Note: the PDK is modified. The flow below ran on IHP SG13G2 with a modified .lib file, in which the cells' delays, pin capacitances and power were randomly rescaled. The results are therefore not those of the original IHP SG13G2. The other PDK files (.lef, .gds, wire RC) are unchanged.

==> src/rtl/mem_arbiter_pkg.sv <==
// Shared encodings for the instruction/data cache to memory arbiter:
// FSM states, Grant codes, request types, owner ids and bus widths.
package mem_arbiter_pkg;

    localparam int WORD_W             = 32;
    localparam int ADDR_W             = 32;
    localparam int DEFAULT_BLOCK_SIZE = 1;

    typedef enum logic [1:0] {
        ST_IDLE    = 2'd0,
        ST_ISSUE   = 2'd1,
        ST_WAIT    = 2'd2,
        ST_RELEASE = 2'd3
    } arb_state_t;

    typedef enum logic [1:0] {
        GRANT_NONE = 2'b00,
        GRANT_I    = 2'b01,
        GRANT_D    = 2'b10
    } grant_t;

    // Bit 0 = read strobe, bit 1 = write-through strobe; both = sw-miss.
    typedef enum logic [1:0] {
        REQ_NONE   = 2'b00,
        REQ_READ   = 2'b01,
        REQ_WRITE  = 2'b10,
        REQ_SWMISS = 2'b11
    } req_type_t;

    localparam logic OWNER_I = 1'b0;
    localparam logic OWNER_D = 1'b1;

    function automatic logic type_reads(input req_type_t t);
        return t[0];
    endfunction

    function automatic logic type_writes(input req_type_t t);
        return t[1];
    endfunction

endpackage

==> src/rtl/mem_arbiter_rr_arb2.sv <==
// Two-way round-robin selector: bit 0 = I-cache, bit 1 = D-cache.
// On contention the requester that was not served last wins.
module rr_arb2
    import mem_arbiter_pkg::*;
(
    input  logic [1:0] req,
    input  logic       last_served,
    output logic [1:0] gnt
);

    always_comb begin
        gnt = req;
        if (req == 2'b11) begin
            gnt = (last_served == OWNER_I) ? 2'b10 : 2'b01;
        end
    end

endmodule

==> src/rtl/mem_arbiter.sv <==
// Arbitrates the I-cache and D-cache miss/write-through traffic onto one
// data-memory port, one transaction at a time, with round-robin fairness.
module mem_arbiter
    import mem_arbiter_pkg::*;
#(
    parameter int BLOCK_SIZE = DEFAULT_BLOCK_SIZE
)
(
    input  logic                         Clk,
    input  logic                         Rst,
    input  logic [ADDR_W-1:0]            I_Address,
    input  logic                         I_ReadMiss,
    output logic [WORD_W*BLOCK_SIZE-1:0] I_Read_data,
    output logic                         I_ReadReady,
    input  logic [ADDR_W-1:0]            D_Address,
    input  logic                         D_ReadMiss,
    input  logic                         D_MemWriteThrough,
    input  logic [WORD_W-1:0]            D_Write_data,
    output logic [WORD_W*BLOCK_SIZE-1:0] D_Read_data,
    output logic                         D_ReadReady,
    output logic                         D_WriteReady,
    output logic [ADDR_W-1:0]            Mem_Address,
    output logic [WORD_W-1:0]            Mem_Write_data,
    output logic                         Mem_ReadMiss,
    output logic                         Mem_MemWriteThrough,
    input  logic [WORD_W*BLOCK_SIZE-1:0] Mem_Read_data,
    input  logic                         Mem_ReadReady,
    input  logic                         Mem_WriteReady,
    output logic [1:0]                   Grant
);

    localparam int BLK_W = WORD_W * BLOCK_SIZE;

    arb_state_t         state, state_next;
    logic               owner, last_served;
    req_type_t          type_q;
    logic [ADDR_W-1:0]  addr_q;
    logic [WORD_W-1:0]  wdata_q;
    logic [BLK_W-1:0]   i_block_q, d_block_q;
    logic [1:0]         req, gnt;
    logic               done, fwd_i, fwd_dr, fwd_dw;

    assign req = {D_ReadMiss | D_MemWriteThrough, I_ReadMiss};

    rr_arb2 u_rr_arb2 (
        .req         (req),
        .last_served (last_served),
        .gnt         (gnt)
    );

    // Only the ready matching the latched request type can end the wait.
    assign done = (state == ST_WAIT) &&
                  (type_reads(type_q) ? Mem_ReadReady : Mem_WriteReady);

    always_ff @(posedge Clk) begin
        if (Rst) begin
            state <= ST_IDLE;
        end else begin
            state <= state_next;
        end
    end

    always_comb begin
        state_next = state;
        case (state)
            ST_IDLE:    if (|gnt) state_next = ST_ISSUE;
            ST_ISSUE:   state_next = ST_WAIT;
            ST_WAIT:    if (done) state_next = ST_RELEASE;
            ST_RELEASE: state_next = ST_IDLE;
            default:    state_next = ST_IDLE;
        endcase
    end

    // Transaction registers: requests are sampled only in IDLE, so later
    // changes on the cache side cannot disturb an in-flight transaction.
    always_ff @(posedge Clk) begin
        if (Rst) begin
            owner       <= OWNER_I;
            last_served <= OWNER_I;
            type_q      <= REQ_NONE;
            addr_q      <= '0;
            wdata_q     <= '0;
            i_block_q   <= '0;
            d_block_q   <= '0;
        end else begin
            if (state == ST_IDLE && gnt[1]) begin
                owner   <= OWNER_D;
                addr_q  <= D_Address;
                wdata_q <= D_Write_data;
                type_q  <= req_type_t'({D_MemWriteThrough, D_ReadMiss});
            end else if (state == ST_IDLE && gnt[0]) begin
                owner   <= OWNER_I;
                addr_q  <= I_Address;
                wdata_q <= '0;
                type_q  <= REQ_READ;
            end
            if (done) begin
                last_served <= owner;
            end
            if (fwd_i) begin
                i_block_q <= Mem_Read_data;
            end
            if (fwd_dr) begin
                d_block_q <= Mem_Read_data;
            end
        end
    end

    always_comb begin
        fwd_i  = done && (owner == OWNER_I);
        fwd_dr = done && (owner == OWNER_D) && type_reads(type_q);
        fwd_dw = done && (owner == OWNER_D) && (type_q == REQ_WRITE);

        I_ReadReady  = fwd_i;
        D_ReadReady  = fwd_dr;
        D_WriteReady = fwd_dw;
        I_Read_data  = fwd_i  ? Mem_Read_data : i_block_q;
        D_Read_data  = fwd_dr ? Mem_Read_data : d_block_q;

        Mem_Address         = addr_q;
        Mem_Write_data      = wdata_q;
        Mem_ReadMiss        = (state == ST_ISSUE) && type_reads(type_q);
        Mem_MemWriteThrough = (state == ST_ISSUE) && type_writes(type_q);

        Grant = GRANT_NONE;
        if (state == ST_ISSUE || state == ST_WAIT) begin
            Grant = (owner == OWNER_D) ? GRANT_D : GRANT_I;
        end
    end

endmodule

==> config.mk <==
export PLATFORM = ihp-sg13g2
export DESIGN_NAME = mem_arbiter
export DESIGN_NICKNAME = d
export VERILOG_FILES = /design/src/rtl/mem_arbiter_pkg.sv /design/src/rtl/mem_arbiter_rr_arb2.sv /design/src/rtl/mem_arbiter.sv
export SDC_FILE = /design/constraint.sdc
export NUM_CORES = 1
export LEC_CHECK = 0
export BUFFER_PORTS_ARGS = -buffer_cell sg13g2_buf_2
export CAP_MARGIN = 20
export CORE_ASPECT_RATIO = 0.7
export CORE_MARGIN = 17
export CORE_UTILIZATION = 47
export DETAILED_ROUTE_END_ITERATION = 7
export GPL_ROUTABILITY_DRIVEN = 0
export GPL_TIMING_DRIVEN = 0
export LIB_FILES = /design/modified/sg13g2_stdcell_typ_1p20V_25C.lib
export PLACE_DENSITY = 0.78
export SLEW_MARGIN = 10
export SYNTH_ARGS = -nofsm -noshare
export SYNTH_HDL_FRONTEND = slang
export SYNTH_SLANG_ARGS = --single-unit
==> constraint.sdc <==
create_clock -name Clk -period 4.14 [get_ports Clk]
set_input_delay 0 -clock Clk [delete_from_list [all_inputs] [get_ports Clk]]
set_output_delay 0 -clock Clk [all_outputs]
set_load 0.1 [all_outputs]
==> ihp-sg13g2_excerpts/config.mk <==
# Some lines of ihp-sg13g2/config.mk
# A value set with ?= is a default, which the design's own settings replace.
export DONT_USE_CELLS += \
sg13g2_lgcp_1 \
sg13g2_sighold \
sg13g2_slgcp_1 \
sg13g2_dfrbp_2
export IO_PLACER_V ?= Metal2
export IO_PLACER_H ?= Metal3
export CORE_MARGIN ?= 17.5
export PLACE_DENSITY ?= 0.65
export MIN_ROUTING_LAYER    ?= Metal2
export MAX_ROUTING_LAYER    ?= Metal5
==> ihp-sg13g2_excerpts/tech.lef <==
# Some lines of ihp-sg13g2/lef/sg13g2_tech.lef
LAYER Metal2
  TYPE ROUTING ;
  DIRECTION VERTICAL ;
  PITCH 0.48 ;
  WIDTH 0.20 ;
END Metal2
LAYER Metal3
  TYPE ROUTING ;
  DIRECTION HORIZONTAL ;
  PITCH 0.42 ;
  WIDTH 0.20 ;
END Metal3
LAYER Metal4
  TYPE ROUTING ;
  DIRECTION VERTICAL ;
  PITCH 0.48 ;
  WIDTH 0.20 ;
END Metal4
LAYER Metal5
  TYPE ROUTING ;
  DIRECTION HORIZONTAL ;
  PITCH 0.42 ;
  WIDTH 0.20 ;
END Metal5
# Some lines of ihp-sg13g2/lef/sg13g2_stdcell.lef
SITE CoreSite
  CLASS CORE ;
  SIZE 0.48 BY 3.78 ;
END CoreSite
==> ihp-sg13g2_excerpts/setRC.tcl <==
# Some lines of ihp-sg13g2/setRC.tcl
# Resistance in kohm and capacitance in pF, per um of wire. Final timing uses extracted values instead.
set_layer_rc -layer Metal2 -resistance 2.53519E-03 -capacitance 1.69121E-04
set_layer_rc -layer Metal3 -resistance 1.54329E-03 -capacitance 1.82832E-04
set_layer_rc -layer Metal4 -resistance 6.31424E-04 -capacitance 1.66454E-04
set_layer_rc -layer Metal5 -resistance 6.84051E-04 -capacitance 8.57431E-05
set_wire_rc -signal -resistance 2.07259E-03 -capacitance 1.73072E-04
set_wire_rc -clock -resistance 2.48603E-03 -capacitance 1.44812E-04
==> ihp-sg13g2_excerpts/modified/cells.lib <==
/* Modified .lib (not the original IHP SG13G2 values) */
/* An excerpt, not the whole library; the values are the modified ones that the flow read. It holds,
   for a selection of cell families, the type with the most total area after synthesis of the first
   run. It also covers part of the worst setup path after synthesis of the first run. Delay tables
   are given for some arcs of that path, cut to the rows and columns near its slews and loads. Of an
   arc's conditions, only those that set its delay on the path are kept. The other tables are
   samples, cut to their first index points. Everything else is left out. */
/* /design/modified/sg13g2_stdcell_typ_1p20V_25C.lib (modified) */
library (sg13g2_stdcell_typ_1p20V_25C) {
  delay_model : table_lookup;
  capacitive_load_unit (1,pf);
  leakage_power_unit : "1pW";
  time_unit : "1ns";
  voltage_unit : "1V";
  nom_voltage : 1.2;
  power_lut_template (POWER_7x7ds1) {
    variable_1 : input_transition_time;
    variable_2 : total_output_net_capacitance;
  }
  lu_table_template (TIMING_DELAY_7x7ds1) {
    variable_1 : input_net_transition;
    variable_2 : total_output_net_capacitance;
  }
  power_lut_template (passive_POWER_7x1ds1) {
    variable_1 : input_transition_time;
  }
  cell (sg13g2_a221oi_1) {
    area : 14.5152;
    cell_leakage_power : 94.7136;
    pin (Y) {
      direction : "output";
      function : "!((A1*A2)+(B1*B2)+C1)";
      timing () {
        related_pin : "A1";
        timing_sense : negative_unate;
        timing_type : combinational;
        cell_rise (TIMING_DELAY_7x7ds1) {
          index_1 ("0.0186, 0.0966, 0.174");
          index_2 ("0.001, 0.0234");
          values ( \
            "0.146302, 0.42107", \
            "0.185138, 0.462786", \
            "0.212091, 0.494232" \
          );
        }
      }
    }
    pin (A1) {
      direction : "input";
      capacitance : 0.00228424;
      rise_capacitance : 0.00226476;
      fall_capacitance : 0.00230372;
    }
    pin (A2) {
      direction : "input";
      capacitance : 0.0023119;
      rise_capacitance : 0.00234909;
      fall_capacitance : 0.00227473;
    }
    pin (B1) {
      direction : "input";
      capacitance : 0.00225189;
      rise_capacitance : 0.00224548;
      fall_capacitance : 0.00225829;
    }
    pin (B2) {
      direction : "input";
      capacitance : 0.00232585;
      rise_capacitance : 0.00237564;
      fall_capacitance : 0.00227607;
    }
    pin (C1) {
      direction : "input";
      capacitance : 0.00219904;
      rise_capacitance : 0.00225869;
      fall_capacitance : 0.00213939;
    }
  }
  cell (sg13g2_and2_1) {
    area : 9.072;
    cell_leakage_power : 64.6767;
    pin (X) {
      direction : "output";
      function : "(A*B)";
      timing () {
        related_pin : "A";
        timing_sense : positive_unate;
        timing_type : combinational;
        cell_rise (TIMING_DELAY_7x7ds1) {
          index_1 ("0.0186, 0.0966, 0.174");
          index_2 ("0.001, 0.0234, 0.039");
          values ( \
            "0.0676235, 0.137784, 0.182361", \
            "0.100457, 0.17161, 0.216109", \
            "0.122003, 0.193999, 0.238729" \
          );
        }
      }
    }
    pin (A) {
      direction : "input";
      capacitance : 0.00190692;
      rise_capacitance : 0.00190828;
      fall_capacitance : 0.00190556;
    }
    pin (B) {
      direction : "input";
      capacitance : 0.00190209;
      rise_capacitance : 0.00194212;
      fall_capacitance : 0.00186206;
    }
  }
  cell (sg13g2_buf_16) {
    area : 45.36;
    pin (X) {
      direction : "output";
      function : "A";
      timing () {
        related_pin : "A";
        timing_sense : positive_unate;
        timing_type : combinational;
        cell_fall (TIMING_DELAY_7x7ds1) {
          index_1 ("0.0186, 0.0966");
          index_2 ("0.001, 0.3744");
          values ( \
            "0.0927907, 0.190453", \
            "0.147231, 0.246795" \
          );
        }
      }
    }
    pin (A) {
      direction : "input";
      capacitance : 0.0179024;
      rise_capacitance : 0.0182026;
      fall_capacitance : 0.0176022;
    }
  }
  cell (sg13g2_buf_8) {
    area : 23.5872;
    cell_leakage_power : 471.029;
    pin (X) {
      direction : "output";
      function : "A";
      timing () {
        related_pin : "A";
        timing_sense : positive_unate;
        timing_type : combinational;
        cell_fall (TIMING_DELAY_7x7ds1) {
          index_1 ("0.0186, 0.0966, 0.174");
          index_2 ("0.001, 0.1872");
          values ( \
            "0.09267, 0.189018", \
            "0.147291, 0.245418", \
            "0.183657, 0.284965" \
          );
        }
      }
    }
    pin (A) {
      direction : "input";
      capacitance : 0.00899407;
      rise_capacitance : 0.00914429;
      fall_capacitance : 0.00884386;
    }
  }
  cell (sg13g2_dfrbpq_1) {
    area : 48.9888;
    cell_leakage_power : 306.31;
    pin (Q) {
      direction : "output";
      function : "IQ";
      timing () {
        related_pin : "CLK";
        timing_sense : non_unate;
        timing_type : rising_edge;
        cell_fall (TIMING_DELAY_7x7ds1) {
          index_1 ("0.0186, 0.0966");
          index_2 ("0.001, 0.0234");
          values ( \
            "0.180513, 0.244668", \
            "0.224516, 0.288818" \
          );
        }
      }
    }
    pin (CLK) {
      direction : "input";
      capacitance : 0.00213265;
      rise_capacitance : 0.0022864;
      fall_capacitance : 0.00195328;
      internal_power () {
        rise_power (passive_POWER_7x1ds1) {
          index_1 ("0.0186, 0.0966");
          values ( \
            "0.0148027, 0.0142851" \
          );
        }
      }
    }
    pin (D) {
      direction : "input";
      capacitance : 0.00109311;
      rise_capacitance : 0.00108534;
      fall_capacitance : 0.00110088;
    }
    pin (RESET_B) {
      direction : "input";
      capacitance : 0.00391673;
      rise_capacitance : 0.00392437;
      fall_capacitance : 0.00391035;
    }
    ff (IQ,IQN) {
      clear : "RESET_B'";
      clocked_on : "CLK";
      next_state : "D";
    }
  }
  cell (sg13g2_inv_1) {
    area : 5.4432;
    cell_leakage_power : 51.6626;
    pin (Y) {
      direction : "output";
      function : "!(A)";
      timing () {
        related_pin : "A";
        timing_sense : negative_unate;
        timing_type : combinational;
        cell_rise (TIMING_DELAY_7x7ds1) {
          index_1 ("0.0186, 0.0966, 0.174");
          index_2 ("0.001, 0.0234");
          values ( \
            "0.0189195, 0.0781051", \
            "0.0366467, 0.117189", \
            "0.0455026, 0.148148" \
          );
        }
      }
    }
    pin (A) {
      direction : "input";
      capacitance : 0.00220794;
      rise_capacitance : 0.00224778;
      fall_capacitance : 0.0021681;
    }
  }
  cell (sg13g2_mux2_1) {
    area : 18.144;
    cell_leakage_power : 140.413;
    pin (X) {
      direction : "output";
      function : "(!S*A0)+(S*A1)";
      timing () {
        related_pin : "S";
        timing_sense : negative_unate;
        timing_type : combinational;
        when : "(A0 * !A1)";
        cell_rise (TIMING_DELAY_7x7ds1) {
          index_1 ("0.0186, 0.0966");
          index_2 ("0.039, 0.0648, 0.108, 0.18");
          values ( \
            "0.290178, 0.381206, 0.533403, 0.78637", \
            "0.332621, 0.423767, 0.575845, 0.828915" \
          );
        }
      }
      internal_power () {
        related_pin : "S";
        rise_power (POWER_7x7ds1) {
          index_1 ("0.0186, 0.0966, 0.174");
          index_2 ("0.001, 0.0234");
          values ( \
            "0.0154305, 0.0160775", \
            "0.0152752, 0.0158894", \
            "0.0152222, 0.015716" \
          );
        }
      }
    }
    pin (A0) {
      direction : "input";
      capacitance : 0.00308641;
      rise_capacitance : 0.00313354;
      fall_capacitance : 0.00303927;
    }
    pin (A1) {
      direction : "input";
      capacitance : 0.00320192;
      rise_capacitance : 0.00324886;
      fall_capacitance : 0.00315498;
    }
    pin (S) {
      direction : "input";
      capacitance : 0.00560584;
      rise_capacitance : 0.00565721;
      fall_capacitance : 0.00555447;
    }
  }
  cell (sg13g2_mux2_2) {
    area : 19.9584;
    pin (X) {
      direction : "output";
      function : "(!S*A0)+(S*A1)";
      timing () {
        related_pin : "S";
        timing_sense : negative_unate;
        timing_type : combinational;
        when : "(A0 * !A1)";
        cell_rise (TIMING_DELAY_7x7ds1) {
          index_1 ("0.0186, 0.0966");
          index_2 ("0.001, 0.0468");
          values ( \
            "0.162046, 0.260713", \
            "0.204513, 0.303259" \
          );
        }
      }
    }
    pin (A0) {
      direction : "input";
      capacitance : 0.00307701;
      rise_capacitance : 0.00312082;
      fall_capacitance : 0.00303319;
    }
    pin (A1) {
      direction : "input";
      capacitance : 0.00319155;
      rise_capacitance : 0.00323552;
      fall_capacitance : 0.00314758;
    }
    pin (S) {
      direction : "input";
      capacitance : 0.00559682;
      rise_capacitance : 0.00564835;
      fall_capacitance : 0.00554528;
    }
  }
  cell (sg13g2_nand2_1) {
    area : 7.2576;
    cell_leakage_power : 64.184;
    pin (Y) {
      direction : "output";
      function : "!(A*B)";
    }
    pin (A) {
      direction : "input";
      capacitance : 0.00225103;
      rise_capacitance : 0.00228356;
      fall_capacitance : 0.00221849;
    }
    pin (B) {
      direction : "input";
      capacitance : 0.00232293;
      rise_capacitance : 0.0024149;
      fall_capacitance : 0.00223096;
    }
  }
  cell (sg13g2_nand3b_1) {
    area : 12.7008;
    pin (Y) {
      direction : "output";
      function : "!(!A_N*B*C)";
      timing () {
        related_pin : "B";
        timing_sense : negative_unate;
        timing_type : combinational;
        cell_fall (TIMING_DELAY_7x7ds1) {
          index_1 ("0.0186, 0.0966, 0.174");
          index_2 ("0.001, 0.0234");
          values ( \
            "0.0899704, 0.307872", \
            "0.129645, 0.361502", \
            "0.156825, 0.411264" \
          );
        }
      }
    }
    pin (A_N) {
      direction : "input";
      capacitance : 0.0017336;
      rise_capacitance : 0.00175697;
      fall_capacitance : 0.00171022;
    }
    pin (B) {
      direction : "input";
      capacitance : 0.00231901;
      rise_capacitance : 0.00240146;
      fall_capacitance : 0.00223656;
    }
    pin (C) {
      direction : "input";
      capacitance : 0.00233208;
      rise_capacitance : 0.0024267;
      fall_capacitance : 0.00223745;
    }
  }
  cell (sg13g2_nor2b_1) {
    area : 9.072;
    cell_leakage_power : 97.6935;
    pin (Y) {
      direction : "output";
      function : "!(A+!B_N)";
      timing () {
        related_pin : "B_N";
        timing_sense : positive_unate;
        timing_type : combinational;
        cell_rise (TIMING_DELAY_7x7ds1) {
          index_1 ("0.174, 0.3294, 0.6408");
          index_2 ("0.001, 0.0234");
          values ( \
            "0.156196, 0.318233", \
            "0.193922, 0.356937", \
            "0.245604, 0.412457" \
          );
        }
      }
      internal_power () {
        related_pin : "B_N";
        rise_power (POWER_7x7ds1) {
          index_1 ("0.0186, 0.0966, 0.174");
          index_2 ("0.001, 0.0234, 0.039");
          values ( \
            "0.00519535, 0.00539451, 0.00538029", \
            "0.00507672, 0.00533164, 0.00544319", \
            "0.00503701, 0.00527115, 0.00527928" \
          );
        }
      }
    }
    pin (A) {
      direction : "input";
      capacitance : 0.00251419;
      rise_capacitance : 0.00257775;
      fall_capacitance : 0.00245064;
    }
    pin (B_N) {
      direction : "input";
      capacitance : 0.0019487;
      rise_capacitance : 0.00197467;
      fall_capacitance : 0.00192274;
    }
  }
  cell (sg13g2_o21ai_1) {
    area : 9.072;
    cell_leakage_power : 64.5864;
    pin (Y) {
      direction : "output";
      function : "!((A1+A2)*B1)";
      timing () {
        related_pin : "A1";
        timing_sense : negative_unate;
        timing_type : combinational;
        cell_rise (TIMING_DELAY_7x7ds1) {
          index_1 ("0.0186, 0.0966");
          index_2 ("0.001, 0.0234, 0.039");
          values ( \
            "0.0875624, 0.292951, 0.433589", \
            "0.124906, 0.335402, 0.47641" \
          );
        }
      }
    }
    pin (A1) {
      direction : "input";
      capacitance : 0.00249495;
      rise_capacitance : 0.00256349;
      fall_capacitance : 0.0024264;
    }
    pin (A2) {
      direction : "input";
      capacitance : 0.00247204;
      rise_capacitance : 0.00261038;
      fall_capacitance : 0.00233371;
    }
    pin (B1) {
      direction : "input";
      capacitance : 0.00237513;
      rise_capacitance : 0.00244172;
      fall_capacitance : 0.00230853;
    }
  }
  cell (sg13g2_or2_1) {
    area : 9.072;
    cell_leakage_power : 62.0433;
    pin (X) {
      direction : "output";
      function : "(A+B)";
      timing () {
        related_pin : "A";
        timing_sense : positive_unate;
        timing_type : combinational;
        cell_rise (TIMING_DELAY_7x7ds1) {
          index_1 ("0.0186, 0.0966");
          index_2 ("0.001, 0.0234");
          values ( \
            "0.0603124, 0.130905", \
            "0.100078, 0.17123" \
          );
        }
      }
    }
    pin (A) {
      direction : "input";
      capacitance : 0.00232062;
      rise_capacitance : 0.00231174;
      fall_capacitance : 0.0023295;
    }
    pin (B) {
      direction : "input";
      capacitance : 0.00215929;
      rise_capacitance : 0.00220802;
      fall_capacitance : 0.00211055;
    }
  }
  cell (sg13g2_tiehi) {
    area : 7.2576;
    cell_leakage_power : 45.2916;
    pin (L_HI) {
      direction : "output";
      function : "1";
    }
  }
}
(results with the modified .lib)
-- Cells and area after synthesis of the first run, for the excerpt's cell types
- cells by type (cell ; number ; area (sq um)):
    dfrbpq_1 ; 134 ; 6564.5
    mux2_1 ; 64 ; 1161.2
    nor2b_1 ; 66 ; 598.8
    a221oi_1 ; 33 ; 479.0
    nand2_1 ; 36 ; 261.3
    inv_1 ; 36 ; 196.0
    buf_8 ; 8 ; 188.7
    buf_16 ; 3 ; 136.1
    and2_1 ; 4 ; 36.3
    mux2_2 ; 1 ; 20.0
    nand3b_1 ; 1 ; 12.7
    o21ai_1 ; 1 ; 9.1
    or2_1 ; 1 ; 9.1
    tiehi ; 1 ; 7.3
    types not in the excerpt (12) ; 149 ; 1334.2
    all cells ; 538 ; 11014.0

-- Cell delays on the worst setup path before layout of the first run
OpenSTA, ideal clock, no wires.
- path type: register -> register
- clock arrival at the launching flip-flop: 0.0000 ns
- arcs (cell ; timing arc ; transitions ; input slew (ns) ; fanout ; output load (pF) ; cell delay (ns) ; output arrival (ns)):
    dfrbpq_1 ; CLK to Q ; rise to fall ; 0.0000 ; 5 ; 0.0141 ; 0.2075 ; 0.2075
    mux2_2 ; S to X ; fall to rise ; 0.0609 ; 4 ; 0.0097 ; 0.2038 ; 0.4113
    nand3b_1 ; B to Y ; rise to fall ; 0.0520 ; 1 ; 0.0088 ; 0.1854 ; 0.5966
    buf_8 ; A to X ; fall to fall ; 0.1636 ; 6 ; 0.0695 ; 0.2158 ; 0.8125
    buf_16 ; A to X ; fall to fall ; 0.0675 ; 10 ; 0.0555 ; 0.1414 ; 0.9539
    mux2_1 ; S to X ; fall to rise ; 0.0409 ; 2 ; 0.1020 ; 0.5243 ; 1.4782
    nor2b_1 ; B_N to Y ; rise to rise ; 0.5350 ; 1 ; 0.0011 ; 0.2287 ; 1.7069
- arrival time: 1.7069 ns
- required time: 3.9893 ns
- slack: 2.2824 ns

(results with the modified .lib)
==> results of run 1 <==
registers in the layout, indices dropped and copies added, names as in the netlist:
signal          flops
Mem_Address        32
d_block_q          32
Mem_Write_data     32
i_block_q          32
last_served         1
owner               1
state               2
type_q              2
per-layer routing:
layer   wire (um)  vias to the layer above  part of all wire [%]
Metal1          -                     3096                     -
Metal2      19110                     2915                    55
Metal3      13850                      250                    40
Metal5          0                        -                     0
Metal4       1502                        0                   4.4
worst max path at each step:
stage                                 startpoint                           end  slack (ps)  depth (start not counted)
after floorplan           type_q[0]$_SDFFE_PP0P_      i_block_q[10]$_SDFF_PP0_        2280                          6
after global placement    type_q[0]$_SDFFE_PP0P_                I_Read_data[7]        2540                          6
after detailed placement   state[1]$_SDFFE_PP0P_  Mem_Address[24]$_SDFFE_PP0P_        1820                          9
after CTS                  state[1]$_SDFFE_PP0P_  Mem_Address[24]$_SDFFE_PP0P_        1220                         10
after global routing       state[1]$_SDFFE_PP0P_  Mem_Address[30]$_SDFFE_PP0P_         870                         10
final                      state[1]$_SDFFE_PP0P_   Mem_Address[8]$_SDFFE_PP0P_        1130                         10
cells by family (layout without fill, tap and decap cells):
| kind of cell | after synthesis | count (layout) |
|---|---|---|
| and+or+nand+nor | 155 | 155 |
| DFF | 134 | 134 |
| AOI/OAI and AO/OA | 101 | 101 |
| buffers and inverters | 82 | 582 |
| muxes | 65 | 65 |
| other | 1 | 134 |
worst reg2reg max path: cells and delay by family, from the launching register on:
family | cells | stage delay, ps
buffers and inverters | 6 | 1780
AO/OA/AOI/OAI | 2 | 530
AND/OR/NAND/NOR | 2 | 320
flip-flops | 1 | 230
cell usage in the layout, fill, tap and decap left out, types with 3 or more instances in the layout:
| cell | instances |
|---|---|
| sg13g2_nor2_1 | 39 |
| sg13g2_a22oi_1 | 33 |
| sg13g2_inv_1 | 42 |
| sg13g2_a221oi_1 | 33 |
| sg13g2_buf_16 | 19 |
| sg13g2_mux2_1 | 64 |
| sg13g2_buf_1 | 61 |
| sg13g2_nor2b_1 | 66 |
| sg13g2_tiehi | 134 |
| sg13g2_dfrbpq_1 | 134 |
| sg13g2_a21oi_1 | 34 |
| sg13g2_buf_2 | 280 |
| sg13g2_nand2_1 | 36 |
| sg13g2_and2_1 | 4 |
| sg13g2_dlygate4sd3_1 | 136 |
| sg13g2_buf_4 | 3 |
| sg13g2_buf_8 | 41 |
stage by stage:
stage | hold slack [ps] | setup WS (ps) | area, um^2
CTS | 24.17 | 1221 | 18470
finish | 18.99 | 1125 | 18470
floorplan | 137.4 | 2282 | 11980
global route | 69.50 | 870.3 | 18470
global placement | 242.6 | 2543 | 14410
detailed placement | 245.1 | 1823 | 14710
final cells by class:
| cell class | count | area [um^2] | area share, % |
|---|---|---|---|
| buffer | 46 | 622.3 | 3.370 |
| clock buffer | 49 | 1504 | 8.145 |
| clock inverter | 6 | 32.66 | 0.1769 |
| inverter | 36 | 196.0 | 1.061 |
| multi-input combinational | 321 | 3625 | 19.63 |
| sequential | 134 | 6565 | 35.55 |
| tie | 134 | 972.5 | 5.266 |
| timing repair buffer | 445 | 4950 | 26.80 |
Yosys cell counts:
master           instances  area [um^2]
sg13g2_a21oi_1          34        308.4
sg13g2_a221oi_1         33        479.0
sg13g2_a22oi_1          33        358.0
sg13g2_and2_1            4        36.29
sg13g2_and3_1            1        12.70
sg13g2_and4_1            1        14.52
sg13g2_buf_1            20        145.2
sg13g2_buf_16            3        136.1
sg13g2_buf_2            12        108.9
sg13g2_buf_4             3        43.55
sg13g2_buf_8             8        188.7
sg13g2_dfrbpq_1        134         6564
sg13g2_inv_1            36        196.0
sg13g2_mux2_1           64         1161
sg13g2_mux2_2            1        19.96
sg13g2_nand2_1          36        261.3
sg13g2_nand3_1           2        18.14
sg13g2_nand3b_1          1        12.70
sg13g2_nor2_1           39        283.0
sg13g2_nor2b_1          66        598.8
sg13g2_nor2b_2           1        12.70
sg13g2_nor3_1            2        18.14
sg13g2_nor4_1            1        10.89
sg13g2_o21ai_1           1        9.072
sg13g2_or2_1             1        9.072
sg13g2_tiehi             1        7.258
power breakdown:
| group | switching [mW] | internal (mW) |
|---|---|---|
| clock | 0.449 | 1.24 |
| combinational | 0.559 | 0.333 |
| sequential | 0.0308 | 2.50 |
==> impl_metrics.yaml, run 1 <==
status:
  outcome: "finished with violations"
  violations_in_the_final_reports: "fanout limit"
global_route:
  use_metal4_pct: 0.2568
  grt_max_degree: 17
  global_route.usage.metal3_pct: 18.56
  wire_length_of_the_first_global_routing_pass_um: 51250
  grt-busiest-layer: "Metal2"
  grt_overflow: 0
  antenna_found_initial: 0
  vias_in_the_first_global_route: 6601
  global_routing_metal2_resource_utilization_pct: 35.21
  grtUsageTotal_pct: 12.96
setup_path:
  worst-endpoint-required_ps: 4570
  worst-path-buf-inv: 6
  crit-reg2reg-capture: "Mem_Address[8]$_SDFFE_PP0P_"
  worst_path_max_delay_cell: "sg13g2_dlygate4sd3_1"
  critical_path.reg2reg.startpoint: "state[1]$_SDFFE_PP0P_"
  cp_cell_sequence: "nor2_1 > and3_1 > buf_2 > buf_8 > buf_1 > buf_8 > buf_1 > a21oi_1 > a221oi_1 > dlygate4sd3_1"
  r2r.worst_path.cells: 10
  worst-endpoint-arrival_ps: 3450
  setup.worst_path.class: "flop to flop"
  nature_of_the_critical_path_startpoint: "flop"
  reg2reg_slack_ps: 1130
  max_stage_delay_ps: 650
  crit_path_max_fanout: 8
  critPathTopFamily: "buffers and inverters"
  critPathCaptureType: "flop"
clocking:
  clk_transition_reported_paths_ps: 30
  cts_buffers: 49
  cts_hold_buffers: 136
  cts.repair.resized: 0
  clock_latency_reported_for_the_late_side_of_the_worst_skew_pair_ps: 580
  postCtsSetupBuffers: 0
  max-clock-path-buffers: 3
  tritoncts: "done"
  cts_htree_levels: 5
  clock-sinks: 134
  cts_root_buf: "sg13g2_buf_8"
place:
  placed_cell_count: 980
  place.detailed.hpwl_um: 22890
  io_buffers: 268
detailed_routing:
  routed_len_inst_um: 29.43
  detail_route.wirelength_um: 34460
  detailedRoute.firstPassIterationCount: 5
  route.detailed.vias_per_inst: 5.347
  iteration_0_drc_count_of_the_detailed_router: 360
  post-route-drc-count: 0
  drt.antenna.violating_nets: 0
  routed-via-count: 6261
timing:
  max_fanout_violation_count: 1
  fin_worst_skew_ps: 8.950
  setup-violations-final: 0
  timing_worst_slew_pin_value_ps: 455.1
  timing.final.max_slew_violations: 0
  timing.final.crit_period_ps: 3015
  hold_viol: 0
  finalSetupTns_ps: 0
  timing.slew.headroom_pct: 81.85
  fmax_mhz: 331.7
  period_share_pct: 72.82
  grt_setup_unrepaired: "no"
layout:
  area.growth.synth_to_final_pct: 67.65
  final_nets: 1302
  final_util_pct: 81.16
  drive_gt1_share_pct: 29.46
  instances_no_fill: 1171
  fillers: 807
  diodes_inserted: 0
logic_synthesis:
  yosys.area_share.simple_pct: 11.70
  post_synth_instance_area_um2: 11020
  synth_comb_area_leader: "simple AND/OR/NAND/NOR gates"
  synth_compound_area_share_pct: 10.48
  syn-mean-instance-area_um2: 20.47
  ys_seq_elements: 134
  yosys.cell_types.count: 26
  netlist_instances: 538
  ys_warn_count: 1
  post_synth_xor_area_fraction_pct: 0
  synth.yosys.seq_area_share_pct: 59.60
  synth.area.mux_share_pct: 10.72
power_and_ir_drop:
  powerDensity_nw_per_um2: 276.6
  power.ir.vdd_worst_mv: 3.391
  power_mw: 5.109
  static-leakage-power_nw: 323.2
floorplan:
  start_util_pct: 48.41
  floorplan.die.height_um: 162.1
  num_rows: 33
  core_area_um2: 22750
  die_area_um2: 35170
  fp.dieW_um: 217.0
  tapcell.inserted: 0
  io_pins: 270
flow_run:
  max_cap_violations: 0
hold_path:
  hold_start: "Rst"
  min-delay-path-class: "primary input to flop"
  min_delay_path_depth: 3
  min_to: "i_block_q[31]$_SDFF_PP0_"
Note: power is estimated with default switching activity, not from simulation.
==> run 2: changes to the inputs <==
--- a/config.mk
+++ b/config.mk
@@ -5,6 +5,7 @@
 export SDC_FILE = /design/constraint.sdc
 export NUM_CORES = 1
 export LEC_CHECK = 0
+export ABC_AREA = 1
 export BUFFER_PORTS_ARGS = -buffer_cell sg13g2_buf_2
 export CAP_MARGIN = 20
 export CORE_ASPECT_RATIO = 0.7
@@ -14,7 +15,7 @@
 export GPL_ROUTABILITY_DRIVEN = 0
 export GPL_TIMING_DRIVEN = 0
 export LIB_FILES = /design/modified/sg13g2_stdcell_typ_1p20V_25C.lib
-export PLACE_DENSITY = 0.78
+export PLACE_DENSITY = 0.79
 export SLEW_MARGIN = 10
 export SYNTH_ARGS = -nofsm -noshare
 export SYNTH_HDL_FRONTEND = slang
==> constraint.sdc (replaced) <==
create_clock -name Clk -period 2.5 [get_ports Clk]
set_input_delay 0 -clock Clk [delete_from_list [all_inputs] [get_ports Clk]]
set_output_delay 0 -clock Clk [all_outputs]
set_load 0.1 [all_outputs]
(results with the modified .lib)
==> run 2 against run 1 <==
Compared with the run above:
- synthesized area is 17% higher
- the run still ends with fanout limit unresolved
- worst hold slack better by 170 ps
- routed wire length is 12% higher
- highest routed layer is now Metal5
- largest cell class unchanged
- setup slack worse by 1100 ps
==> impl_metrics.yaml, run 2 <==
place:
  place.detailed.hpwl_um: 25930
  io_buffers: 268
  placed_cell_count: 1189
logic_synthesis:
  ys_seq_elements: 134
  synth.yosys.seq_area_share_pct: 50.74
  ys_warn_count: 1
  yosys.area.top_type: "sg13g2_dfrbpq_1"
  yosys.cell_types.count: 26
  post_synth_instance_area_um2: 12940
  synthTopCellsByArea: "sg13g2_dfrbpq_1 51%, sg13g2_nor2_1 9.8%, sg13g2_nor2_2 5.3%"
  post-synth-top-count-cell: "sg13g2_nor2_1"
  syn-mean-instance-area_um2: 17.44
  yosysTopAreaCellShare_pct: 50.74
  netlist_instances: 742
  synthFlopType: "sg13g2_dfrbpq_1"
  synth.cells.most_frequent: "175 x sg13g2_nor2_1, 134 x sg13g2_dfrbpq_1, 63 x sg13g2_nor2_2, 63 x sg13g2_nor3_1, 39 x sg13g2_inv_1"
layout:
  most-common-layout-cells: "255 x sg13g2_buf_2, 174 x sg13g2_nor2_1, 137 x sg13g2_dlygate4sd3_1, 134 x sg13g2_dfrbpq_1, 134 x sg13g2_tiehi"
  drive_gt1_share_pct: 36.69
  area.growth.synth_to_final_pct: 60.17
  final_nets: 1513
  diodes_inserted: 0
  fillers: 1036
  most_frequent_standard_cell_in_the_layout_excluding_fill_and_tap_cells: "sg13g2_buf_2"
  final_util_pct: 77.01
  instances_no_fill: 1382
floorplan:
  start_util_pct: 48.08
  floorplan.die.height_um: 172.8
  io_pins: 270
  fp.dieW_um: 232.3
  die_area_um2: 40150
  num_rows: 36
  tapcell.inserted: 0
  core_area_um2: 26910
clocking:
  cts_buffers: 49
  max-clock-path-buffers: 3
  cts_htree_levels: 5
  clock-sinks: 134
  clk_transition_reported_paths_ps: 40
  clock_latency_reported_for_the_late_side_of_the_worst_skew_pair_ps: 590
  cts_root_buf: "sg13g2_buf_8"
  tritoncts: "done"
setup_path:
  worst_path_max_delay_cell: "sg13g2_buf_4"
  worst-endpoint-arrival_ps: 2440
  nature_of_the_critical_path_startpoint: "flop"
  crit_path_max_fanout: 8
  cp_cell_sequence: "nand2_2 > nor4_2 > buf_8 > buf_16 > buf_2 > nor2b_2 > nor2_1 > buf_4"
  worst-endpoint-required_ps: 2500
  critPathCaptureType: "output port"
  setup.worst_path.class: "flop to output port"
  max_stage_delay_ps: 320
detailed_routing:
  routed_len_inst_um: 27.86
  drt.antenna.violating_nets: 0
  post-route-drc-count: 0
  route.detailed.vias_per_inst: 5.261
  detailedRoute.firstPassIterationCount: 5
  detail_route.wirelength_um: 38500
  route.layer.metal2.wl_um: 20960
  iteration_0_drc_count_of_the_detailed_router: 396
  metal3_wirelength_um: 15260
  wl_metal4_um: 2215
  routed-via-count: 7271
power_and_ir_drop:
  sw_share_pct: 25.25
  power.share.clock_pct: 29.0
  switchingPower_mw: 2.473
  internal_power_mw: 7.320
  sequentialPowerShare_pct: 44.8
  powerDensity_nw_per_um2: 472.5
  p_comb_share_pct: 26.2
  power.ir.vdd_worst_mv: 8.304
  static-leakage-power_nw: 445.8
timing:
  finalSetupTns_ps: 0
  hold-worst-slack_ps: 184.9
  timing.final.max_slew_violations: 0
  fmax_mhz: 409.4
  hold_viol: 0
  fin_worst_skew_ps: 14.05
  timing.final.crit_period_ps: 2443
  setup-violations-final: 0
  max_fanout_violation_count: 1
  period_share_pct: 97.71
  timing.slew.headroom_pct: 84.26
  timing_worst_slew_pin_value_ps: 394.6
global_route:
  vias_in_the_first_global_route: 7552
  grt_max_degree: 17
  antenna_found_initial: 0
  grt_overflow: 0
  wire_length_of_the_first_global_routing_pass_um: 56760
  grtUsageTotal_pct: 12.29
status:
  outcome: "finished with violations"
  violations_in_the_final_reports: "fanout limit"
flow_run:
  max_cap_violations: 0
hold_path:
  min-delay-path-class: "primary input to flop"
==> run 2: changes by cell type in the layout (fill, tap and decap cells not counted), moves of 29 or more <==
cell / delta
sg13g2_nor2_1: +135
sg13g2_mux2_1: -64
sg13g2_nor2_2: +64
sg13g2_nor3_1: +61
sg13g2_nor3_2: +38
sg13g2_nand2_1: -36
sg13g2_a221oi_1: -33
sg13g2_o21ai_1: +32
sg13g2_a21oi_1: -31
sg13g2_nor2b_1: -30
sg13g2_and2_1: +29
sg13g2_nor2b_2: +29
==> run 2: kinds of logic (layout without fill, tap and decap cells) <==
kind of cell | after synthesis | count (layout) | synth area share (%)
AO/OA/AOI/OAI | 68 | 68 | 5.208
XOR/XNOR | 1 | 1 | 0.1122
buffers and inverters | 94 | 601 | 11.15
flip-flops | 134 | 134 | 50.74
other | 1 | 134 | 0.05610
AND/OR/NAND/NOR | 444 | 444 | 32.73
==> run 2: area by class of cell <==
| cell class | count | area [um^2] | share of cell area (%) |
|---|---|---|---|
| Timing Repair Buffer | 452 | 5280 | 25.48 |
| Inverter | 43 | 259.5 | 1.252 |
| Sequential cell | 134 | 6565 | 31.68 |
| Tie cell | 134 | 972.5 | 4.693 |
| Clock inverter | 6 | 32.66 | 0.1576 |
| Clock buffer | 49 | 1504 | 7.258 |
| Multi-Input combinational cell | 513 | 4928 | 23.78 |
| Buffer | 51 | 1183 | 5.708 |
==> run 2: path summary, 6_finish.rpt <==
check,from,end,slack (ps),cells past startpoint
max,state[1]$_SDFFE_PP0P_,D_Read_data[22],60,8
min,Mem_WriteReady,i_block_q[2]$_SDFF_PP0_,180,8
max reg2reg,state[1]$_SDFFE_PP0P_,Mem_Address[18]$_SDFFE_PP0P_,230,10
min reg2reg,last_served$_SDFFE_PP0P_,last_served$_SDFFE_PP0P_,380,2
==> run 2: metrics by stage <==
stage          total power [mW]  setup WS [ps]  cell area (um^2)
2_1_floorplan             6.096          684.4             13900
5_1_grt                   10.05         -79.61             20720
4_1_cts                   9.723          7.596             20480
3_5_place_dp              6.663          129.2             16670
6_report                  9.793          57.21             20720
3_3_place_gp              6.566          883.0             16340
==> run 2: power by group through the flow <==
stage / clock network (mW) / registers (mW) / logic, mW
after global placement: 0 / 4.41 / 2.15
after global routing: 2.97 / 4.40 / 2.68
after detailed placement: 0 / 4.42 / 2.24
after floorplan: 0 / 4.99 / 1.11
final: 2.84 / 4.39 / 2.57
after CTS: 2.84 / 4.38 / 2.50
==> run 2: repair_timing <==
item | CTS | global route
setup buffers | 0 | 1
hold buffers | 137 | 0
endpoints found under the setup margin | 24 | 65
hold endpoints to repair | 132 | 0
pin swaps | 0 | 0
resized for setup | 9 | 45
==> run 2: layer usage <==
layer / up-vias / share of wire [%] / GRT usage (%)
Metal1: 3640 / - / -
Metal2: 3352 / 54 / 32.01
Metal3: 273 / 40 / 17.91
Metal4: 6 / 5.8 / 0.9071
Metal5: - / 0.16 / 0
==> run 2: worst max-delay path, delay by kind of cell, from the launching register on <==
family	cells	cell delay (ps)
buffers and inverters	4	930
AND/OR/NAND/NOR	4	660
flip-flops	1	280
==> run 3: changes to the inputs <==
--- a/config.mk
+++ b/config.mk
@@ -5,7 +5,6 @@
 export SDC_FILE = /design/constraint.sdc
 export NUM_CORES = 1
 export LEC_CHECK = 0
-export ABC_AREA = 1
 export BUFFER_PORTS_ARGS = -buffer_cell sg13g2_buf_2
 export CAP_MARGIN = 20
 export CORE_ASPECT_RATIO = 0.7
@@ -15,8 +14,9 @@
 export GPL_ROUTABILITY_DRIVEN = 0
 export GPL_TIMING_DRIVEN = 0
 export LIB_FILES = /design/modified/sg13g2_stdcell_typ_1p20V_25C.lib
-export PLACE_DENSITY = 0.79
+export PLACE_DENSITY = 0.78
 export SLEW_MARGIN = 10
 export SYNTH_ARGS = -nofsm -noshare
 export SYNTH_HDL_FRONTEND = slang
+export SYNTH_HIERARCHICAL = 1
 export SYNTH_SLANG_ARGS = --single-unit
(results with the modified .lib)
==> run 3 against run 2 <==
Compared with the run above:
- the run still ends with fanout limit unresolved
- highest routed layer unchanged
- first-iteration DRC count up 76%
- non-clock buffer count grew 36
- synthesized cell count is 2.2% lower
- synthesized area up 4.0%
- sequential power decreased by 5%
- final cell count about the same
- clock power about the same
- critical path depth rose by 1
- global-route usage grew 1.4 points
- register-to-register slack worse by 70 ps
- sequential cell count stayed put
==> impl_metrics.yaml, run 3 <==
status:
  outcome: "finished with violations"
  violations_in_the_final_reports: "fanout limit"
logic_synthesis:
  post-synth-top-count-cell: "sg13g2_dfrbpq_1"
  yosys.area.top_type: "sg13g2_dfrbpq_1"
  synthFlopType: "sg13g2_dfrbpq_1"
  yosys.cell_types.count: 24
  netlist_instances: 726
  ys_warn_count: 4
  ys_seq_elements: 134
  post_synth_instance_area_um2: 13460
  synth.cells.most_frequent: "134 x sg13g2_dfrbpq_1, 130 x sg13g2_mux2_1, 100 x sg13g2_nor2b_1"
  synthTopCellsByArea: "sg13g2_dfrbpq_1 49%, sg13g2_mux2_1 18%, sg13g2_nor2b_1 6.7%"
  syn-mean-instance-area_um2: 18.53
  yosysTopAreaCellShare_pct: 48.79
  synth.yosys.seq_area_share_pct: 48.79
place:
  detailed_place.area_um2: 17300
  placed_cell_count: 1189
  dpl_worst_slack_ps: -328.4
  io_buffers: 268
  place.detailed.hpwl_um: 27770
timing:
  hold_viol: 0
  timing.final.crit_period_ps: 2384
  max_fanout_violation_count: 1
  timing_worst_slew_pin_value_ps: 462.5
  timing.final.max_slew_violations: 0
  setup-violations-final: 0
  fmax_mhz: 419.5
  hold-worst-slack_ps: 109.0
  period_share_pct: 95.36
  timing.slew.headroom_pct: 81.55
  layout_setup_ws_ps: 116.1
  fin_worst_skew_ps: 18.75
floorplan:
  tapcell.inserted: 0
  die_area_um2: 41470
  fp.dieW_um: 236.2
  num_rows: 36
  io_pins: 270
  core_area_um2: 27430
  floorplan.die.height_um: 175.6
  start_util_pct: 49.05
global_route:
  grtUsageTotal_pct: 13.69
  vias_in_the_first_global_route: 8173
  grt_max_degree: 17
  wire_length_of_the_first_global_routing_pass_um: 64270
  antenna_found_initial: 0
  grt_overflow: 0
setup_path:
  setup.worst_path.class: "flop to output port"
  worst-endpoint-arrival_ps: 2380
  crit_path_max_fanout: 8
  cp_cell_sequence: "nor2b_2 > nand4_1 > buf_4 > buf_16 > buf_16 > buf_16 > buf_8 > mux2_1 > buf_8"
  worst-endpoint-required_ps: 2500
  worst_path_max_delay_cell: "sg13g2_nand4_1"
  nature_of_the_critical_path_startpoint: "flop"
  critPathCaptureType: "output port"
  critical-path-top-cell-by-count: "sg13g2_buf_16"
  max_stage_delay_ps: 270
clocking:
  clock-sinks: 134
  clk_transition_reported_paths_ps: 40
  clock_latency_reported_for_the_late_side_of_the_worst_skew_pair_ps: 590
  cts_root_buf: "sg13g2_buf_8"
  max-clock-path-buffers: 3
  tritoncts: "done"
  cts_htree_levels: 5
  cts_buffers: 49
detailed_routing:
  detailedRoute.firstPassIterationCount: 5
  iteration_0_drc_count_of_the_detailed_router: 696
  routed_len_inst_um: 31.66
  routed-via-count: 7935
  post-route-drc-count: 0
  drt.antenna.violating_nets: 0
  route.detailed.vias_per_inst: 5.738
  detail_route.wirelength_um: 43790
layout:
  multiInputGateArea_um2: 5748
  most_frequent_standard_cell_in_the_layout_excluding_fill_and_tap_cells: "sg13g2_buf_2"
  final_cell_area_excluding_filler_cells_um2: 22120
  instances_no_fill: 1383
  area.growth.synth_to_final_pct: 64.39
  final-seq-area_um2: 6568
  final_nets: 1514
  diodes_inserted: 0
  fillers: 971
  most-common-layout-cells: "227 x sg13g2_buf_2, 135 x sg13g2_dlygate4sd3_1, 134 x sg13g2_tiehi, 132 x sg13g2_dfrbpq_1, 126 x sg13g2_mux2_1"
  drive_gt1_share_pct: 26.83
power_and_ir_drop:
  powerDensity_nw_per_um2: 389.5
  power.ir.vdd_worst_mv: 5.164
  static-leakage-power_nw: 413.2
  power_mw: 8.616
hold_path:
  min-delay-path-class: "primary input to flop"
flow_run:
  max_cap_violations: 0
[run 3: changes by cell type after synthesis, moves of 33 or more]
| cell | change |
|---|---|
| sg13g2_a221oi_1 | +33 |
| sg13g2_nor3_1 | -61 |
| sg13g2_nand2b_1 | +65 |
| sg13g2_nor2_1 | -169 |
| sg13g2_nor2_2 | -63 |
| sg13g2_nor3_2 | -38 |
| sg13g2_o21ai_1 | +33 |
| sg13g2_mux2_1 | +130 |
| sg13g2_nor2b_1 | +64 |
| sg13g2_nand3_1 | +33 |
[run 3: metal layers]
metal | vias up | wire (um) | GRT usage (%)
Metal3 | 393 | 17670 | 20.07
Metal5 | - | 65 | 0
Metal4 | 11 | 2804 | 0.8851
Metal2 | 3741 | 23250 | 35.46
Metal1 | 3790 | - | -
[run 3: cell families (layout without fill, tap and decap cells)]
| kind of cell | after synthesis | in the layout | share of synthesized area (%) |
|---|---|---|---|
| simple gates | 219 | 219 | 14.72 |
| compound gates | 134 | 134 | 10.37 |
| flops | 134 | 134 | 48.79 |
| mux | 130 | 130 | 17.53 |
| buf+inv | 108 | 632 | 8.536 |
| other cells | 1 | 134 | 0.05394 |
[run 3: layout make-up]
cell class,count,area share [%]
clock buffers,49,6.800
flip-flops and latches,134,29.69
inverters,38,0.9351
repair buffers,469,27.78
multi-input cells,483,25.99
plain buffers,70,4.257
clock inverters,6,0.1476
tie cells,134,4.397
[run 3: metrics by stage]
stage / setup TNS [ps] / utilization [%]
floorplan: 0 / -
global placement: 0 / 61.43
detailed placement: -13690 / 63.07
CTS: 0 / 79.63
global route: -0.3486 / 80.63
finish: 0 / 80.63
[run 3: where the power goes]
part           total, mW  internal [mW]  switching, mW
Combinational       1.57          0.612          0.959
Clock               2.85           2.05          0.802
Sequential          4.19           4.13         0.0571
[run 3: critical path, delay by kind of cell (launching register included)]
| kind | cells | cell delay [ps] |
|---|---|---|
| buffers and inverters | 6 | 960 |
| and+or+nand+nor | 2 | 410 |
| muxes | 1 | 230 |
| DFF | 1 | 210 |
[run 3: final timing paths]
check | startpoint | end | slack [ps] | cells after the start
worst min register to register | Mem_Address[3]$_SDFFE_PP0P_ | Mem_Address[3]$_SDFFE_PP0P_ | 350 | 2
worst min-delay path | Mem_ReadReady | d_block_q[0]$_SDFF_PP0_ | 110 | 5
worst max-delay path | state[1]$_SDFFE_PP0P_ | D_Read_data[7] | 120 | 9
worst max register to register | last_served$_SDFFE_PP0P_ | Mem_Address[17]$_SDFFE_PP0P_ | 160 | 9
[run 3: timing repair]
action	CTS	global route
setup buffers	2	2
resized for setup	119	38
pin swaps	1	2
hold buffers	135	0
setup endpoints to repair	83	95
endpoints found under the hold margin	132	0
